<file path="src/rtl/uart_rx_byte_buffer_pkg.sv">
// uart_rx_byte_buffer_pkg: shared clock constant and state encodings for the UART RX byte buffer.
// Rev 1.0
`default_nettype none

package uart_rx_byte_buffer_pkg;

  localparam int UART_CLK_HZ = 40_000_000;

  localparam logic [1:0] RX_IDLE_ENC  = 2'd0;
  localparam logic [1:0] RX_START_ENC = 2'd1;
  localparam logic [1:0] RX_DATA_ENC  = 2'd2;
  localparam logic [1:0] RX_STOP_ENC  = 2'd3;

  localparam logic [1:0] HS_EMPTY_ENC   = 2'd0;
  localparam logic [1:0] HS_PRESENT_ENC = 2'd1;
  localparam logic [1:0] HS_HOLD_ENC    = 2'd2;

  typedef enum logic [1:0] {
    RX_IDLE  = RX_IDLE_ENC,
    RX_START = RX_START_ENC,
    RX_DATA  = RX_DATA_ENC,
    RX_STOP  = RX_STOP_ENC
  } rx_state_t;

  typedef enum logic [1:0] {
    HS_EMPTY   = HS_EMPTY_ENC,
    HS_PRESENT = HS_PRESENT_ENC,
    HS_HOLD    = HS_HOLD_ENC
  } hs_state_t;

  // Rounded clk cycles per UART bit for a given baud rate.
  function automatic int baud_to_clks(input int baud);
    return (UART_CLK_HZ + baud / 2) / baud;
  endfunction

endpackage

`default_nettype wire

</file>
<file path="src/rtl/uart_rx_byte_buffer_fifo.sv">
// byte_fifo: circular show-ahead FIFO with extra-bit pointers and synchronous flush.
// Rev 1.0
`default_nettype none

module byte_fifo #(
  parameter int WIDTH = 8,
  parameter int DEPTH = 8
) (
  input  logic                     clk,
  input  logic                     rst,
  input  logic                     push,
  input  logic                     pop,
  input  logic [WIDTH-1:0]         din,
  output logic [WIDTH-1:0]         dout,
  output logic                     empty,
  output logic                     full,
  output logic [$clog2(DEPTH):0]   level
);

  localparam int AW = $clog2(DEPTH);

  logic [WIDTH-1:0] mem [DEPTH];
  logic [AW:0]      wr_ptr;
  logic [AW:0]      rd_ptr;
  logic             do_push;
  logic             do_pop;

  assign empty   = (wr_ptr == rd_ptr);
  assign full    = (wr_ptr[AW] != rd_ptr[AW]) && (wr_ptr[AW-1:0] == rd_ptr[AW-1:0]);
  assign level   = wr_ptr - rd_ptr;
  assign dout    = mem[rd_ptr[AW-1:0]];
  // A push into a full FIFO is dropped so stored bytes are never overwritten.
  assign do_push = push && !full;
  assign do_pop  = pop && !empty;

  always_ff @(posedge clk) begin
    if (rst) begin
      wr_ptr <= '0;
      rd_ptr <= '0;
    end else begin
      if (do_push) wr_ptr <= wr_ptr + 1'b1;
      if (do_pop)  rd_ptr <= rd_ptr + 1'b1;
    end
  end

  always_ff @(posedge clk) begin
    if (do_push && !rst) mem[wr_ptr[AW-1:0]] <= din;
  end

endmodule

`default_nettype wire

</file>
<file path="src/rtl/uart_rx_byte_buffer.sv">
// uart_rx_byte_buffer: 8N1 UART receiver feeding a byte FIFO and a rdy/uld decoder handshake.
// Rev 1.0
`default_nettype none

module uart_rx_byte_buffer
  import uart_rx_byte_buffer_pkg::*;
#(
  parameter int CLKS_PER_BIT = baud_to_clks(115_200),
  parameter int FIFO_DEPTH   = 8,
  parameter int HOLD_CYCLES  = 2
) (
  input  logic                          clk,
  input  logic                          rst,
  input  logic                          rx,
  output logic [7:0]                    byte_out,
  output logic                          byte_rdy,
  input  logic                          byte_uld,
  output logic                          framing_err,
  output logic                          overrun,
  output logic [$clog2(FIFO_DEPTH):0]   fifo_level
);

  localparam int BAUD_W = $clog2(CLKS_PER_BIT);
  localparam int HOLD_W = $clog2(HOLD_CYCLES + 1);
  localparam logic [BAUD_W-1:0] HALF_LAST = BAUD_W'(CLKS_PER_BIT / 2 - 1);
  localparam logic [BAUD_W-1:0] BIT_LAST  = BAUD_W'(CLKS_PER_BIT - 1);
  localparam logic [HOLD_W-1:0] HOLD_LAST = HOLD_W'(HOLD_CYCLES - 1);

  logic rx_meta, rx_s;

  rx_state_t         rx_state, rx_next;
  logic [BAUD_W-1:0] baud_cnt, baud_next;
  logic [2:0]        bit_cnt, bit_next;
  logic [7:0]        shift, shift_next;
  logic              fe_next, ov_next, push;

  hs_state_t         hs_state, hs_next;
  logic [HOLD_W-1:0] hold_cnt, hold_next;
  logic [7:0]        out_next;
  logic              rdy_next, pop;

  logic [7:0]        fifo_dout;
  logic              fifo_empty, fifo_full;

  byte_fifo #(.WIDTH(8), .DEPTH(FIFO_DEPTH)) u_fifo (
    .clk   (clk),
    .rst   (rst),
    .push  (push),
    .pop   (pop),
    .din   (shift),
    .dout  (fifo_dout),
    .empty (fifo_empty),
    .full  (fifo_full),
    .level (fifo_level)
  );

  // Synchroniser presets high so reset never looks like a start bit.
  always_ff @(posedge clk) begin
    if (rst) begin
      rx_meta <= 1'b1;
      rx_s    <= 1'b1;
    end else begin
      rx_meta <= rx;
      rx_s    <= rx_meta;
    end
  end

  always_ff @(posedge clk) begin
    if (rst) begin
      rx_state    <= RX_IDLE;
      baud_cnt    <= '0;
      bit_cnt     <= '0;
      shift       <= '0;
      framing_err <= 1'b0;
      overrun     <= 1'b0;
    end else begin
      rx_state    <= rx_next;
      baud_cnt    <= baud_next;
      bit_cnt     <= bit_next;
      shift       <= shift_next;
      framing_err <= fe_next;
      overrun     <= ov_next;
    end
  end

  always_comb begin
    rx_next    = rx_state;
    baud_next  = baud_cnt + 1'b1;
    bit_next   = bit_cnt;
    shift_next = shift;
    fe_next    = 1'b0;
    ov_next    = 1'b0;
    push       = 1'b0;
    case (rx_state)
      RX_IDLE: begin
        baud_next = '0;
        if (!rx_s) begin
          rx_next  = RX_START;
          bit_next = '0;
        end
      end
      RX_START: begin
        if (baud_cnt == HALF_LAST) begin
          baud_next = '0;
          rx_next   = rx_s ? RX_IDLE : RX_DATA;
        end
      end
      RX_DATA: begin
        if (baud_cnt == BIT_LAST) begin
          baud_next  = '0;
          shift_next = {rx_s, shift[7:1]};
          bit_next   = bit_cnt + 3'd1;
          if (bit_cnt == 3'd7) rx_next = RX_STOP;
        end
      end
      RX_STOP: begin
        if (baud_cnt == BIT_LAST) begin
          baud_next = '0;
          rx_next   = RX_IDLE;
          if (!rx_s)          fe_next = 1'b1;
          else if (fifo_full) ov_next = 1'b1;
          else                push    = 1'b1;
        end
      end
      default: rx_next = RX_IDLE;
    endcase
  end

  always_ff @(posedge clk) begin
    if (rst) begin
      hs_state <= HS_EMPTY;
      hold_cnt <= '0;
      byte_out <= '0;
      byte_rdy <= 1'b0;
    end else begin
      hs_state <= hs_next;
      hold_cnt <= hold_next;
      byte_out <= out_next;
      byte_rdy <= rdy_next;
    end
  end

  // HOLD leaves only once the minimum hold has elapsed and uld has been released.
  always_comb begin
    hs_next   = hs_state;
    hold_next = hold_cnt;
    out_next  = byte_out;
    rdy_next  = byte_rdy;
    pop       = 1'b0;
    case (hs_state)
      HS_EMPTY: begin
        if (!fifo_empty) begin
          pop      = 1'b1;
          out_next = fifo_dout;
          rdy_next = 1'b1;
          hs_next  = HS_PRESENT;
        end
      end
      HS_PRESENT: begin
        if (byte_uld) begin
          rdy_next  = 1'b0;
          hold_next = '0;
          hs_next   = HS_HOLD;
        end
      end
      HS_HOLD: begin
        if (hold_cnt == HOLD_LAST) begin
          if (!byte_uld) hs_next = HS_EMPTY;
        end else begin
          hold_next = hold_cnt + 1'b1;
        end
      end
      default: hs_next = HS_EMPTY;
    endcase
  end

endmodule

`default_nettype wire
</file>
<file path="config.mk">
export PLATFORM = asap7
export DESIGN_NAME = uart_rx_byte_buffer
export DESIGN_NICKNAME = d
export VERILOG_FILES = /design/src/rtl/uart_rx_byte_buffer_pkg.sv /design/src/rtl/uart_rx_byte_buffer_fifo.sv /design/src/rtl/uart_rx_byte_buffer.sv
export SDC_FILE = /design/constraint.sdc
export NUM_CORES = 1
export LEC_CHECK = 0
export BUFFER_PORTS_ARGS = -buffer_cell BUFx2_ASAP7_75t_R
export CAP_MARGIN = 0
export CORE_UTILIZATION = 45
export CORNER = TC
export DETAILED_ROUTE_END_ITERATION = 10
export PLACE_DENSITY_LB_ADDON = 0.08
export REMOVE_ABC_BUFFERS = 1
export SLEW_MARGIN = 10
export SYNTH_ARGS = -nofsm -noshare
export SYNTH_HDL_FRONTEND = slang
export SYNTH_SLANG_ARGS = --single-unit
</file>
<file path="constraint.sdc">
# times in ps, capacitances in fF
create_clock -name clk -period 320 [get_ports clk]
set_input_delay 16 -clock clk [delete_from_list [all_inputs] [get_ports clk]]
set_output_delay 16 -clock clk [all_outputs]
set_load 0.5 [all_outputs]
</file>
# == Yosys cells after proc, flatten, opt, wreduce, memory -nomap -nowiden ==
# Memory sizes are Yosys's and may differ from the RTL's. A register that Yosys moved wholly into a read port is not among the register bits.
# Cells that the tools add are included.
# word_totals
ramBits,64
out_inout_bits,15
n_memories,1
word_cells,102
ff_bits,39
# classes
n_eq_ne,22
bitwise_logic,4
addsub,6
reduce_logical,22
muxes,34
# memory_table
memory,depth,word_bits,rd,rd_clocked_by_memory_dff,wr,line_no,source
u_fifo.mem,8,8,1,1,1,uart_rx_byte_buffer_fifo.sv:22,logic [WIDTH-1:0] mem [DEPTH];
# op_table
operator,n
9-bit one-hot mux with 3 select lines,1
2-bit two-way mux,12
2-bit inequality test (second input constant),10
9-bit two-way mux,2
1-bit two-way mux,12
9-bit by 1-bit adder with 9-bit output (second input constant),1
9-bit by 8-bit equality test with 1-bit output (second input constant),1
9-bit equality test (second input constant),1
3-bit AND reduction,3
4-bit by 1-bit adder with 4-bit output (second input constant),2
2-bit one-hot mux with 4 select lines,1
2-bit by 1-bit equality test with 1-bit output (second input constant),3
2-bit equality test (second input constant),3
3-bit two-way mux,2
2-bit one-hot mux with 3 select lines,1
3-bit one-hot mux with 2 select lines,1
2-bit nonzero test,3
5-bit AND reduction,1
4-bit equality test,1
1-bit logical AND,4
2-bit logical NOT,2
1-bit NOT,4
2-bit one-hot mux with 2 select lines,1
2-bit AND reduction,2
other kinds (12),14

# == Logic depth before layout (Yosys ltp) ==
# Gate-level depths: netlist (run 1).
# logic_depth
depth_word,10
mapped_depth,8
ltp_nobuf,5

# == Modules after synthesis ==
# A second synthesis (run 1) with hierarchy kept.
# unflattened
hier_cells,654
hier_area_um2,80.817
# by_module_without_submodules
module,instances,cells_per_inst,seq_area_each_um2,area_each_um2
byte_fifo,1,451,21.870,54.821
uart_rx_byte_buffer,1,203,11.372,25.996

# == Worst setup path after synthesis (run 1) ==
# Ideal clock, no wire load.
# synth_timing
path_kind,register to register
start,register u_fifo.rd_ptr[2]
end,memory u_fifo.mem[2][0]
path_buffers,3
setup_slack_ps,37.5
stages_incl_launch_ff,9
required_ps,299.2
synth_period_minus_slack_ps,282.5
arrival_time_ps,261.8
cell_sequence,DFFHQNx1 -> BUFx2 -> XNOR2x1 -> AND4x1 -> NOR2x1 -> BUFx3 -> BUFx2 -> AND4x1 -> AOI21x1
# synth_between
elab_chain_len,10
# synth_rtl
element,line_no,source
"start, declared",uart_rx_byte_buffer_fifo.sv:24,logic [AW:0] rd_ptr;
"start signal, assigned",uart_rx_byte_buffer_fifo.sv:42,if (do_pop) rd_ptr <= rd_ptr + 1'b1;
3-bit equality test *,uart_rx_byte_buffer_fifo.sv:29,assign full = (wr_ptr[AW] != rd_ptr[AW]) && (wr_ptr[AW-1:0] == rd_ptr[AW-1:0]);
1-bit logical AND *,uart_rx_byte_buffer_fifo.sv:29,
1-bit two-way mux,uart_rx_byte_buffer.sv:121,else if (fifo_full) ov_next = 1'b1;
1-bit two-way mux,uart_rx_byte_buffer.sv:120,if (!rx_s) fe_next = 1'b1;
1-bit two-way mux,uart_rx_byte_buffer.sv:117,if (baud_cnt == BIT_LAST) begin
1-bit two-way mux,uart_rx_byte_buffer.sv:94,case (rx_state)
1-bit logical AND *,uart_rx_byte_buffer_fifo.sv:33,assign do_push = push && !full;
1-bit logical AND *,uart_rx_byte_buffer_fifo.sv:47,if (do_push && !rst) mem[wr_ptr[AW-1:0]] <= din;
1-bit two-way mux *,uart_rx_byte_buffer_fifo.sv:47,
1-bit two-way mux (not written as such) *,uart_rx_byte_buffer_fifo.sv:47,
"end, declared",uart_rx_byte_buffer_fifo.sv:22,
# Mark *: on every way between the ends. The rest lies on a longest branch, timed or not.

# == Final worst setup path (run 1) ==
# layout_timing
start,register baud_cnt[7]
end,memory u_fifo.mem[5][1]
# layout_between
elab_chain_len,7
# layout_rtl
element,line_no,source
"start, declared",uart_rx_byte_buffer.sv:32,"logic [BAUD_W-1:0] baud_cnt, baud_next;"
"start signal, assigned",uart_rx_byte_buffer.sv:78,baud_cnt <= baud_next;
9-bit equality test,uart_rx_byte_buffer.sv:117,
1-bit two-way mux,uart_rx_byte_buffer.sv:117,
1-bit two-way mux,uart_rx_byte_buffer.sv:94,
1-bit logical AND,uart_rx_byte_buffer_fifo.sv:33,
1-bit logical AND,uart_rx_byte_buffer_fifo.sv:47,
1-bit two-way mux,uart_rx_byte_buffer_fifo.sv:47,
1-bit two-way mux (not written as such),uart_rx_byte_buffer_fifo.sv:47,
# No other way between the ends.

==> reports/metrics.csv, run 1 <==
metric,value,unit
status,completed,
comb_power_share,0.272,
final_common_cell,DFFHQNx1,
synth-compound-area-share,0.193,
grt.overflow.total,0,
power.share.clock,0.221,
synthAdderAreaFrac,0.00514,
grt_max_degree,50,
layout_common_cells,"110 x DFFHQNx1, 71 x INVx1, 68 x NAND2x1",
rows,48,
cts_root_buf,BUFx4,
die_w,15.3,um
total_power,0.000924,W
yosysTopAreaCellShare,0.407,
areaGrowthSynthToFinish,5.80,%
max_freq,3.22,GHz
dpl.hpwl,1100,um
drt-initial-drc-count,89,
maxSlewHeadroom,0.652,
yosys.area_share.simple,0.278,
pin_count,19,
first_pass_iters,4,
required,385,ps
place_congestion,0.537,
m3_length,819,um
vias,5349,
synth_top_area_cell,DFFHQNx1,
synth_comb_area_leader,simple AND/OR/NAND/NOR gates,
start_kind,flip-flop,
synth_xor_area_frac,0.0204,
critPathMaxFanout,24,
crit_cells,6,
synth_flop_cell,DFFHQNx1,
syn_inst,609,
synth-seq-area-share,0.407,
p_leak,83.5,nW
nets,634,
dp_slack,8.27,ps
intPower,0.000647,W
cp_data_arrival_time,375,ps
antenna_left,0,
cts_tree,done,
dieArea,234,um^2
wirelength,1590,um
grt_pass1_wl,2550,um
drive_above_1_share,0.275,
setup_violations,0,
antenna_cells,0,
netSwitchingFraction,0.300,
crit-reg2reg-capture,u_fifo.mem[5][1],
slowest_stage,DFFHQNx1,
clk_latency,68,ps
p_per_area,11000,nW/um^2
reg2reg_depth,6,
hold_violations,0,
m2Wirelength,667,um
max_stage_delay,68,ps
synth-warning-count,1,
fp.dieH,15.3,um
cts_made_buffers,9,
cts_buffer_depth,2,
cp-endpoint,u_fifo.mem[5][1],
seqPwrFrac,0.507,
synthesis.area,79.4,um^2
core-area,171,um^2
cts_num_sinks,111,
grt_pass1_vias,5084,
critPathKind,flip-flop to flip-flop,
grt_setup_unrepaired,false,
syn_area_per_cell,0.130,um^2
yosys_register_bits,111,
hold_depth,5,
n_fill_cell,847,
cts_htree_levels,3,
hold_slack,8.82,ps
drv_slew,0,
regToRegSetupSlack,10,ps
post_drt_wl_per_cell,2.18,um
peakVddDrop,4420,uV
drc,0,
tightest_slew,111,ps
crit_family,simple AND/OR/NAND/NOR gates,
endpoint_kind,flip-flop,
synthArstFlopShare,0,
synth_area_leaders,"DFFHQNx1 41%, NAND2x1 7.5%, AOI21x1 6.3%",
min_path_type,primary input to flip-flop,
io_buffer_count,18,
min_period,310,ps
cts.reportedPaths.clkPinSlew,30,ps
synth_cell_types,36,
period_share,0.970,
crit_top_cell,OR4x1,
reg2reg_from,baud_cnt[7],
crit_buf_inv,2,
start_util,0.463,
drv_cap,0,
viasPerCell,7.35,
cp_cell_sequence,INVx2 -> OR4x1 -> OR3x2 -> BUFx3 -> OR4x1 -> OA21x2,
switchingPower,0.000277,W
final.setup_skew,4.58,ps
crit_start,baud_cnt[7],
setup_ws,9.64,ps
dr_wl_m4,81,um
grtUsageTotal,0.0868,
## how the worst min path moves through the flow
stage / from / endpoint
floorplan: rst / hs_state[0]
global route: byte_uld / hs_state[1]
global placement: rx / rx_meta
finish: byte_uld / hold_cnt[0]
CTS: byte_uld / hold_cnt[0]
detailed placement: rx / rx_meta
## worst reg2reg max path, stage delays in order (launching register included)
cell,delay (ps)
DFFHQNx1,68
INVx2,12
OR4x1,55
OR3x2,57
BUFx3,42
OR4x1,54
OA21x2,20
## metrics by stage
step                      area [um^2]  cells  TNS, ps  utilization
after floorplan                  75.2    564   -15782            -
after global placement           81.5    701        0        0.475
after detailed placement         81.5    701        0        0.475
after CTS                        84.0    728        0        0.490
after global routing             84.1    728        0        0.490
final                            84.1    728        0        0.490
## Yosys cell counts (15+ instances only)
cell type	instances
AND3x1	19
BUFx2	27
OR4x1	35
AND4x1	44
DFFHQNx1	111
AOI21x1	43
NAND2x1	68
NOR2x1	15
INVx1	73
OR3x1	19
OA21x2	36
OA211x2	30
## area by class of cell
class	count	area, um^2	share of cell area
Clock buffer	15	1.49	0.0177
Tap cell	96	2.80	0.0333
Inverter	75	3.34	0.0397
Multi-Input combinational cell	378	39.5	0.470
Timing Repair Buffer	53	4.51	0.0536
Sequential cell	111	32.4	0.385
## flip-flops by register name (all words and copies together) (netlist names), 2 cells and up
signal,count
byte_out,8
hold_cnt,2
shift,8
hs_state,2
u_fifo.mem,64
baud_cnt,9
rx_state,2
bit_cnt,3
u_fifo.wr_ptr,4
u_fifo.rd_ptr,4
## power groups by stage
stage	clock, W	combinational [W]	sequential (W)
after floorplan	0	0.000157	0.000514
after global placement	0	0.000250	0.000487
after detailed placement	0	0.000250	0.000487
after CTS	0.000210	0.000255	0.000469
after global routing	0.000219	0.000266	0.000470
final	0.000205	0.000251	0.000469
## per-layer routing
layer | track usage | share of wire
M2 | 0.198 | 0.42
M3 | 0.184 | 0.52
M4 | 0.0242 | 0.051
M5 | 0.0122 | 0.010
M6 | 0 | 0
M7 | 0 | 0
## cell families (layout without fill, tap and decap cells)
logic type	after synthesis	in the layout
flip-flops	111	111
XOR/XNOR	10	10
AO/OA/AOI/OAI	134	134
buffers and inverters	120	143
adder cells (fa/ha/maj)	2	2
AND/OR/NAND/NOR	232	232
## timing repair
item	4_1_cts	5_1_grt
endpoints found under the hold margin	11	0
endpoints found under the setup margin	2	26
pin swaps	2	2
gates cloned	0	0
hold buffers	9	0
setup buffers	3	0
gates resized for setup	2	6
No activity file was read; power rests on OpenSTA's default activity.
==> inputs of run 2 (changes only) <==
--- a/config.mk
+++ b/config.mk
@@ -9,6 +9,7 @@
 export CAP_MARGIN = 0
 export CORE_UTILIZATION = 45
 export CORNER = TC
+export CTS_BUF_LIST = BUFx4_ASAP7_75t_R
 export DETAILED_ROUTE_END_ITERATION = 10
 export PLACE_DENSITY_LB_ADDON = 0.08
 export REMOVE_ABC_BUFFERS = 1
==> run 2 against run 1 <==
Clock skew up 0.30 ps. Total power down 0.68%. Sequential share of layout area up 0.054 points. Global-route usage about the same. Sequential power about the same. Setup slack better by 0.94 ps. Utilization down 0.068 points. Cell area down 0.14%. Via count up 0.75%. Non-clock buffer count unchanged. Flip-flop and latch count unchanged.
==> reports/metrics.csv, run 2 (synthesized netlist as in run 1, its figures left out) <==
metric,value,unit
final.setup_skew,4.88,ps
drive_above_1_share,0.275,
antenna_left,0,
viasPerCell,7.40,
final_cells,728,
start_kind,flip-flop,
n_fill_cell,855,
grt_pass1_wl,2560,um
crit_buf_inv,1,
m2_usage,0.198,
cts.reportedPaths.clkPinSlew,30,ps
rows,48,
peakVddDrop,3910,uV
crit_start,baud_cnt[7],
core-area,171,um^2
cts_num_sinks,111,
dpl.hpwl,1100,um
cp_cell_sequence,INVx2 -> OR4x1 -> OR3x2 -> OR5x2 -> AOI21x1,
min_from,byte_uld,
drc,0,
cts_htree_levels,3,
io_buffer_count,18,
cp_data_arrival_time,363,ps
antenna_cells,0,
dp_cells,701,
grt_use_m4,0.0227,
drt-initial-drc-count,90,
status,completed,
setup_violations,0,
use_m3,0.186,
die_w,15.3,um
endpoint_kind,flip-flop,
largest_reg_flops,64,
place_congestion,0.537,
grt_setup_unrepaired,false,
grt_pass1_vias,5085,
cts_buffer_depth,2,
maxSlewHeadroom,0.625,
first_pass_iters,4,
cts_made_buffers,9,
min_path_type,primary input to flip-flop,
required,374,ps
max_stage_delay,81,ps
min_period,309,ps
dieArea,234,um^2
fp.dieH,15.3,um
critPathMaxFanout,10,
final_util,0.490,
areaGrowthSynthToFinish,5.65,%
nets,634,
grtUsageTotal,0.0867,
start_util,0.463,
grt.overflow.total,0,
clk_latency,67,ps
hold_violations,0,
critPathKind,flip-flop to flip-flop,
cts_tree,done,
pin_count,19,
p_leak,83.3,nW
final_common_cell,DFFHQNx1,
crit_cells,5,
drv_cap,0,
reg2reg_depth,5,
tightest_slew,120,ps
period_share,0.967,
layout_common_cells,"110 x DFFHQNx1, 71 x INVx1, 68 x NAND2x1",
post_drt_wl_per_cell,2.19,um
drv_slew,0,
max_freq,3.23,GHz
vias,5389,
p_per_area,10900,nW/um^2
crit_family,simple AND/OR/NAND/NOR gates,
slowest_stage,OR5x2,
grt_max_degree,50,
wirelength,1590,um
grt.busiest_layer,M2,
hold_depth,5,
reg2reg_from,baud_cnt[7],
cts_root_buf,BUFx4,
==> run 2: cell count changes in the layout (fill, tap and decap cells not counted), sizes merged <==
cell	change
INV	+3
BUF	-3
==> run 2: power by group <==
group	internal, W	switching (W)	total (W)
sequential	0.000451	0.0000178	0.000469
combinational	0.000119	0.000132	0.000252
clock	0.0000700	0.000128	0.000198
==> run 2: path summary, 6_finish.rpt <==
| kind | slack (ps) | endpoint |
|---|---|---|
| setup / recovery | 11 | u_fifo.mem[3][4] |
| hold reg to reg | 43 | rx_s |
| hold / removal | 10 | hold_cnt[0] |
| setup reg to reg | 11 | u_fifo.mem[3][4] |
==> run 2: area by class of cell <==
type | count | area (um^2) | area share
clock buffer | 12 | 1.22 | 0.0146
clock inverter | 3 | 0.175 | 0.00208
inverter | 75 | 3.34 | 0.0398
multi-input combinational | 378 | 39.5 | 0.471
sequential | 111 | 32.4 | 0.386
tap | 96 | 2.80 | 0.0334
timing repair buffer | 53 | 4.48 | 0.0533
==> run 2: per-layer routing <==
| layer | routed length, um | share of wire |
|---|---|---|
| M7 | 0 | 0 |
| M5 | 15 | 0.0094 |
| M6 | 0 | 0 |
| M4 | 75 | 0.047 |
| M2 | 675 | 0.42 |
| M3 | 828 | 0.52 |
==> run 2: tightest hold or removal path, cell delays in order <==
cell and delay [ps]:
BUFx2 13, BUFx2 18, BUFx2 19, AO21x1 19, AOI21x1 9
==> run 2: repair_timing <==
action / in CTS / in global routing
pin swaps: 2 / 2
endpoints found under the hold margin: 11 / 0
setup buffers: 3 / 0
endpoints found under the setup margin: 2 / 26
hold buffers: 9 / 0
gates resized for setup: 2 / 5
==> run 2: stage by stage <==
| stage | total power [W] | setup TNS (ps) | instance area, um^2 | hold WS (ps) | worst slack (ps) |
|---|---|---|---|---|---|
| after floorplan | 0.000671 | -15782 | 75.2 | 10.7 | -217 |
| after global placement | 0.000737 | 0 | 81.5 | 42.4 | 12.8 |
| after CTS | 0.000926 | 0 | 83.9 | 6.03 | 0.648 |
| after global routing | 0.000948 | 0 | 83.9 | 8.41 | 1.46 |
| after detailed placement | 0.000737 | 0 | 81.5 | 42.7 | 8.27 |
| final | 0.000918 | 0 | 83.9 | 9.77 | 10.6 |
==> inputs of run 3 (changes only) <==
--- a/config.mk
+++ b/config.mk
@@ -5,8 +5,10 @@
 export SDC_FILE = /design/constraint.sdc
 export NUM_CORES = 1
 export LEC_CHECK = 0
+export ABC_AREA = 0
 export BUFFER_PORTS_ARGS = -buffer_cell BUFx2_ASAP7_75t_R
 export CAP_MARGIN = 0
+export CORE_MARGIN = 1.5
 export CORE_UTILIZATION = 45
 export CORNER = TC
 export CTS_BUF_LIST = BUFx4_ASAP7_75t_R
==> run 3 against run 2 <==
First-iteration DRC count grew 56%. Wire length shrank 0.63%. Via count fell by 0.46%. Critical endpoint is now u_fifo.mem[2][5]. Hold slack got worse by 4.6 ps. Critical path type unchanged.
==> reports/metrics.csv, run 3 (synthesized netlist as in run 1, its figures left out) <==
metric,value,unit
critPathKind,flip-flop to flip-flop,
drv_slew,0,
post_drt_wl_per_cell,2.18,um
antenna_cells,0,
cts_tree,done,
min_period,311,ps
setup_ws,8.52,ps
wirelength,1580,um
hold_violations,0,
drc,0,
dp_slack,18.1,ps
setup_violations,0,
rows,48,
tightest_slew,115,ps
antenna_left,0,
final.setup_skew,6.34,ps
areaGrowthSynthToFinish,5.62,%
cts_root_buf,BUFx4,
drive_above_1_share,0.271,
grt_max_degree,50,
fp.dieH,16.3,um
seqCellArea,32.4,um^2
dp_cells,697,
design_area,83.9,um^2
cts_buffer_depth,2,
viasPerCell,7.39,
grt_pass1_vias,4774,
place_congestion,0.543,
seqPwrFrac,0.504,
dr_wl_m4,78,um
drt-initial-drc-count,140,
grtUsageTotal,0.0728,
max_freq,3.21,GHz
largest_reg_flops,64,
min_from,rst,
required,373,ps
core-area,171,um^2
netSwitchingFraction,0.312,
cts.reportedPaths.clkPinSlew,33,ps
multi_input_area,39.6,um^2
dieArea,265,um^2
clk_latency,69,ps
intPower,0.000640,W
m2Wirelength,677,um
die_w,16.3,um
grt.overflow.total,0,
io_buffer_count,18,
crit_start,u_fifo.wr_ptr[0],
drv_cap,0,
endpoint_kind,flip-flop,
start_kind,flip-flop,
nets,631,
final_common_cell,DFFHQNx1,
critPathMaxFanout,9,
dpl.hpwl,1110,um
place_area,81.1,um^2
n_fill_cell,903,
start_util,0.463,
vias,5364,
p_leak,83.4,nW
comb_power_share,0.276,
first_pass_iters,4,
m3_length,788,um
pin_count,19,
period_share,0.973,
final_cells,726,
cp_data_arrival_time,365,ps
routed.top_layer,M5,
grt_pass1_wl,2460,um
switchingPower,0.000290,W
cts_htree_levels,3,
p_per_area,11100,nW/um^2
layout_common_cells,"110 x DFFHQNx1, 71 x INVx1, 68 x NAND2x1",
min_path_type,primary input to flip-flop,
peakVddDrop,3280,uV
power.share.clock,0.220,
status,completed,
maxSlewHeadroom,0.641,
reg2reg_from,u_fifo.wr_ptr[0],
cts_made_buffers,9,
cts_num_sinks,111,
-- run 3: changes by cell type in the layout (fill, tap and decap cells not counted), sizes merged --
cell / before / now
INV: 78 / 81
BUF: 65 / 60
-- run 3: path summary, 6_finish.rpt --
| check | end | slack (ps) | cells after the start |
|---|---|---|---|
| worst max-delay path | u_fifo.mem[2][5] | 9 | 6 |
| worst min-delay path | byte_rdy | 5 | 4 |
| worst max register to register | u_fifo.mem[2][5] | 9 | 6 |
| worst min register to register | rx_s | 45 | 1 |
-- run 3: critical path, cell delays in order, from the launching register on --
cell and delay (ps):
DFFHQNx1 63, BUFx3 23, XNOR2x2 37, AND4x1 24
OR2x2 38, OR5x1 86, AOI21x1 23
-- run 3: routing by layer --
layer | track usage | vias up
M7 | 0 | -
M6 | 0 | 0
M5 | 0.0216 | 0
M4 | 0.0120 | 31
M3 | 0.148 | 222
M2 | 0.170 | 2949
M1 | - | 2162
-- run 3: timing repair --
| action | 4_1_cts | 5_1_grt |
|---|---|---|
| endpoints found under the hold margin | 8 | 0 |
| hold buffers | 7 | 0 |
| setup buffers | 3 | 3 |
| gates resized for setup | 3 | 7 |
| gates cloned | 0 | 0 |
| endpoints found under the setup margin | 2 | 6 |
| pin swaps | 2 | 4 |
-- run 3: metrics by stage --
stage / TNS, ps / power [W] / utilization / hold WS (ps)
3_5_place_dp: 0 / 0.000737 / 0.473 / 42.6
5_1_grt: -0.506 / 0.000959 / 0.489 / 2.15
6_report: 0 / 0.000929 / 0.489 / 5.16
4_1_cts: 0 / 0.000930 / 0.487 / 4.27
2_1_floorplan: -15782 / 0.000671 / - / 10.7
3_3_place_gp: 0 / 0.000737 / 0.473 / 42.6
-- run 3: area by class of cell --
class	instances	area share
Inverter	75	0.0398
Clock buffer	10	0.0122
Sequential cell	111	0.386
Tap cell	96	0.0334
Multi-Input combinational cell	378	0.472
Timing Repair Buffer	50	0.0513
Clock inverter	6	0.00573
-- run 3: power groups by stage --
stage | Sequential, W | Clock (W) | Combinational (W)
3_5_place_dp | 0.000487 | 0 | 0.000249
6_report | 0.000468 | 0.000204 | 0.000257
2_1_floorplan | 0.000514 | 0 | 0.000157
3_3_place_gp | 0.000487 | 0 | 0.000250
5_1_grt | 0.000469 | 0.000219 | 0.000271
4_1_cts | 0.000469 | 0.000207 | 0.000254
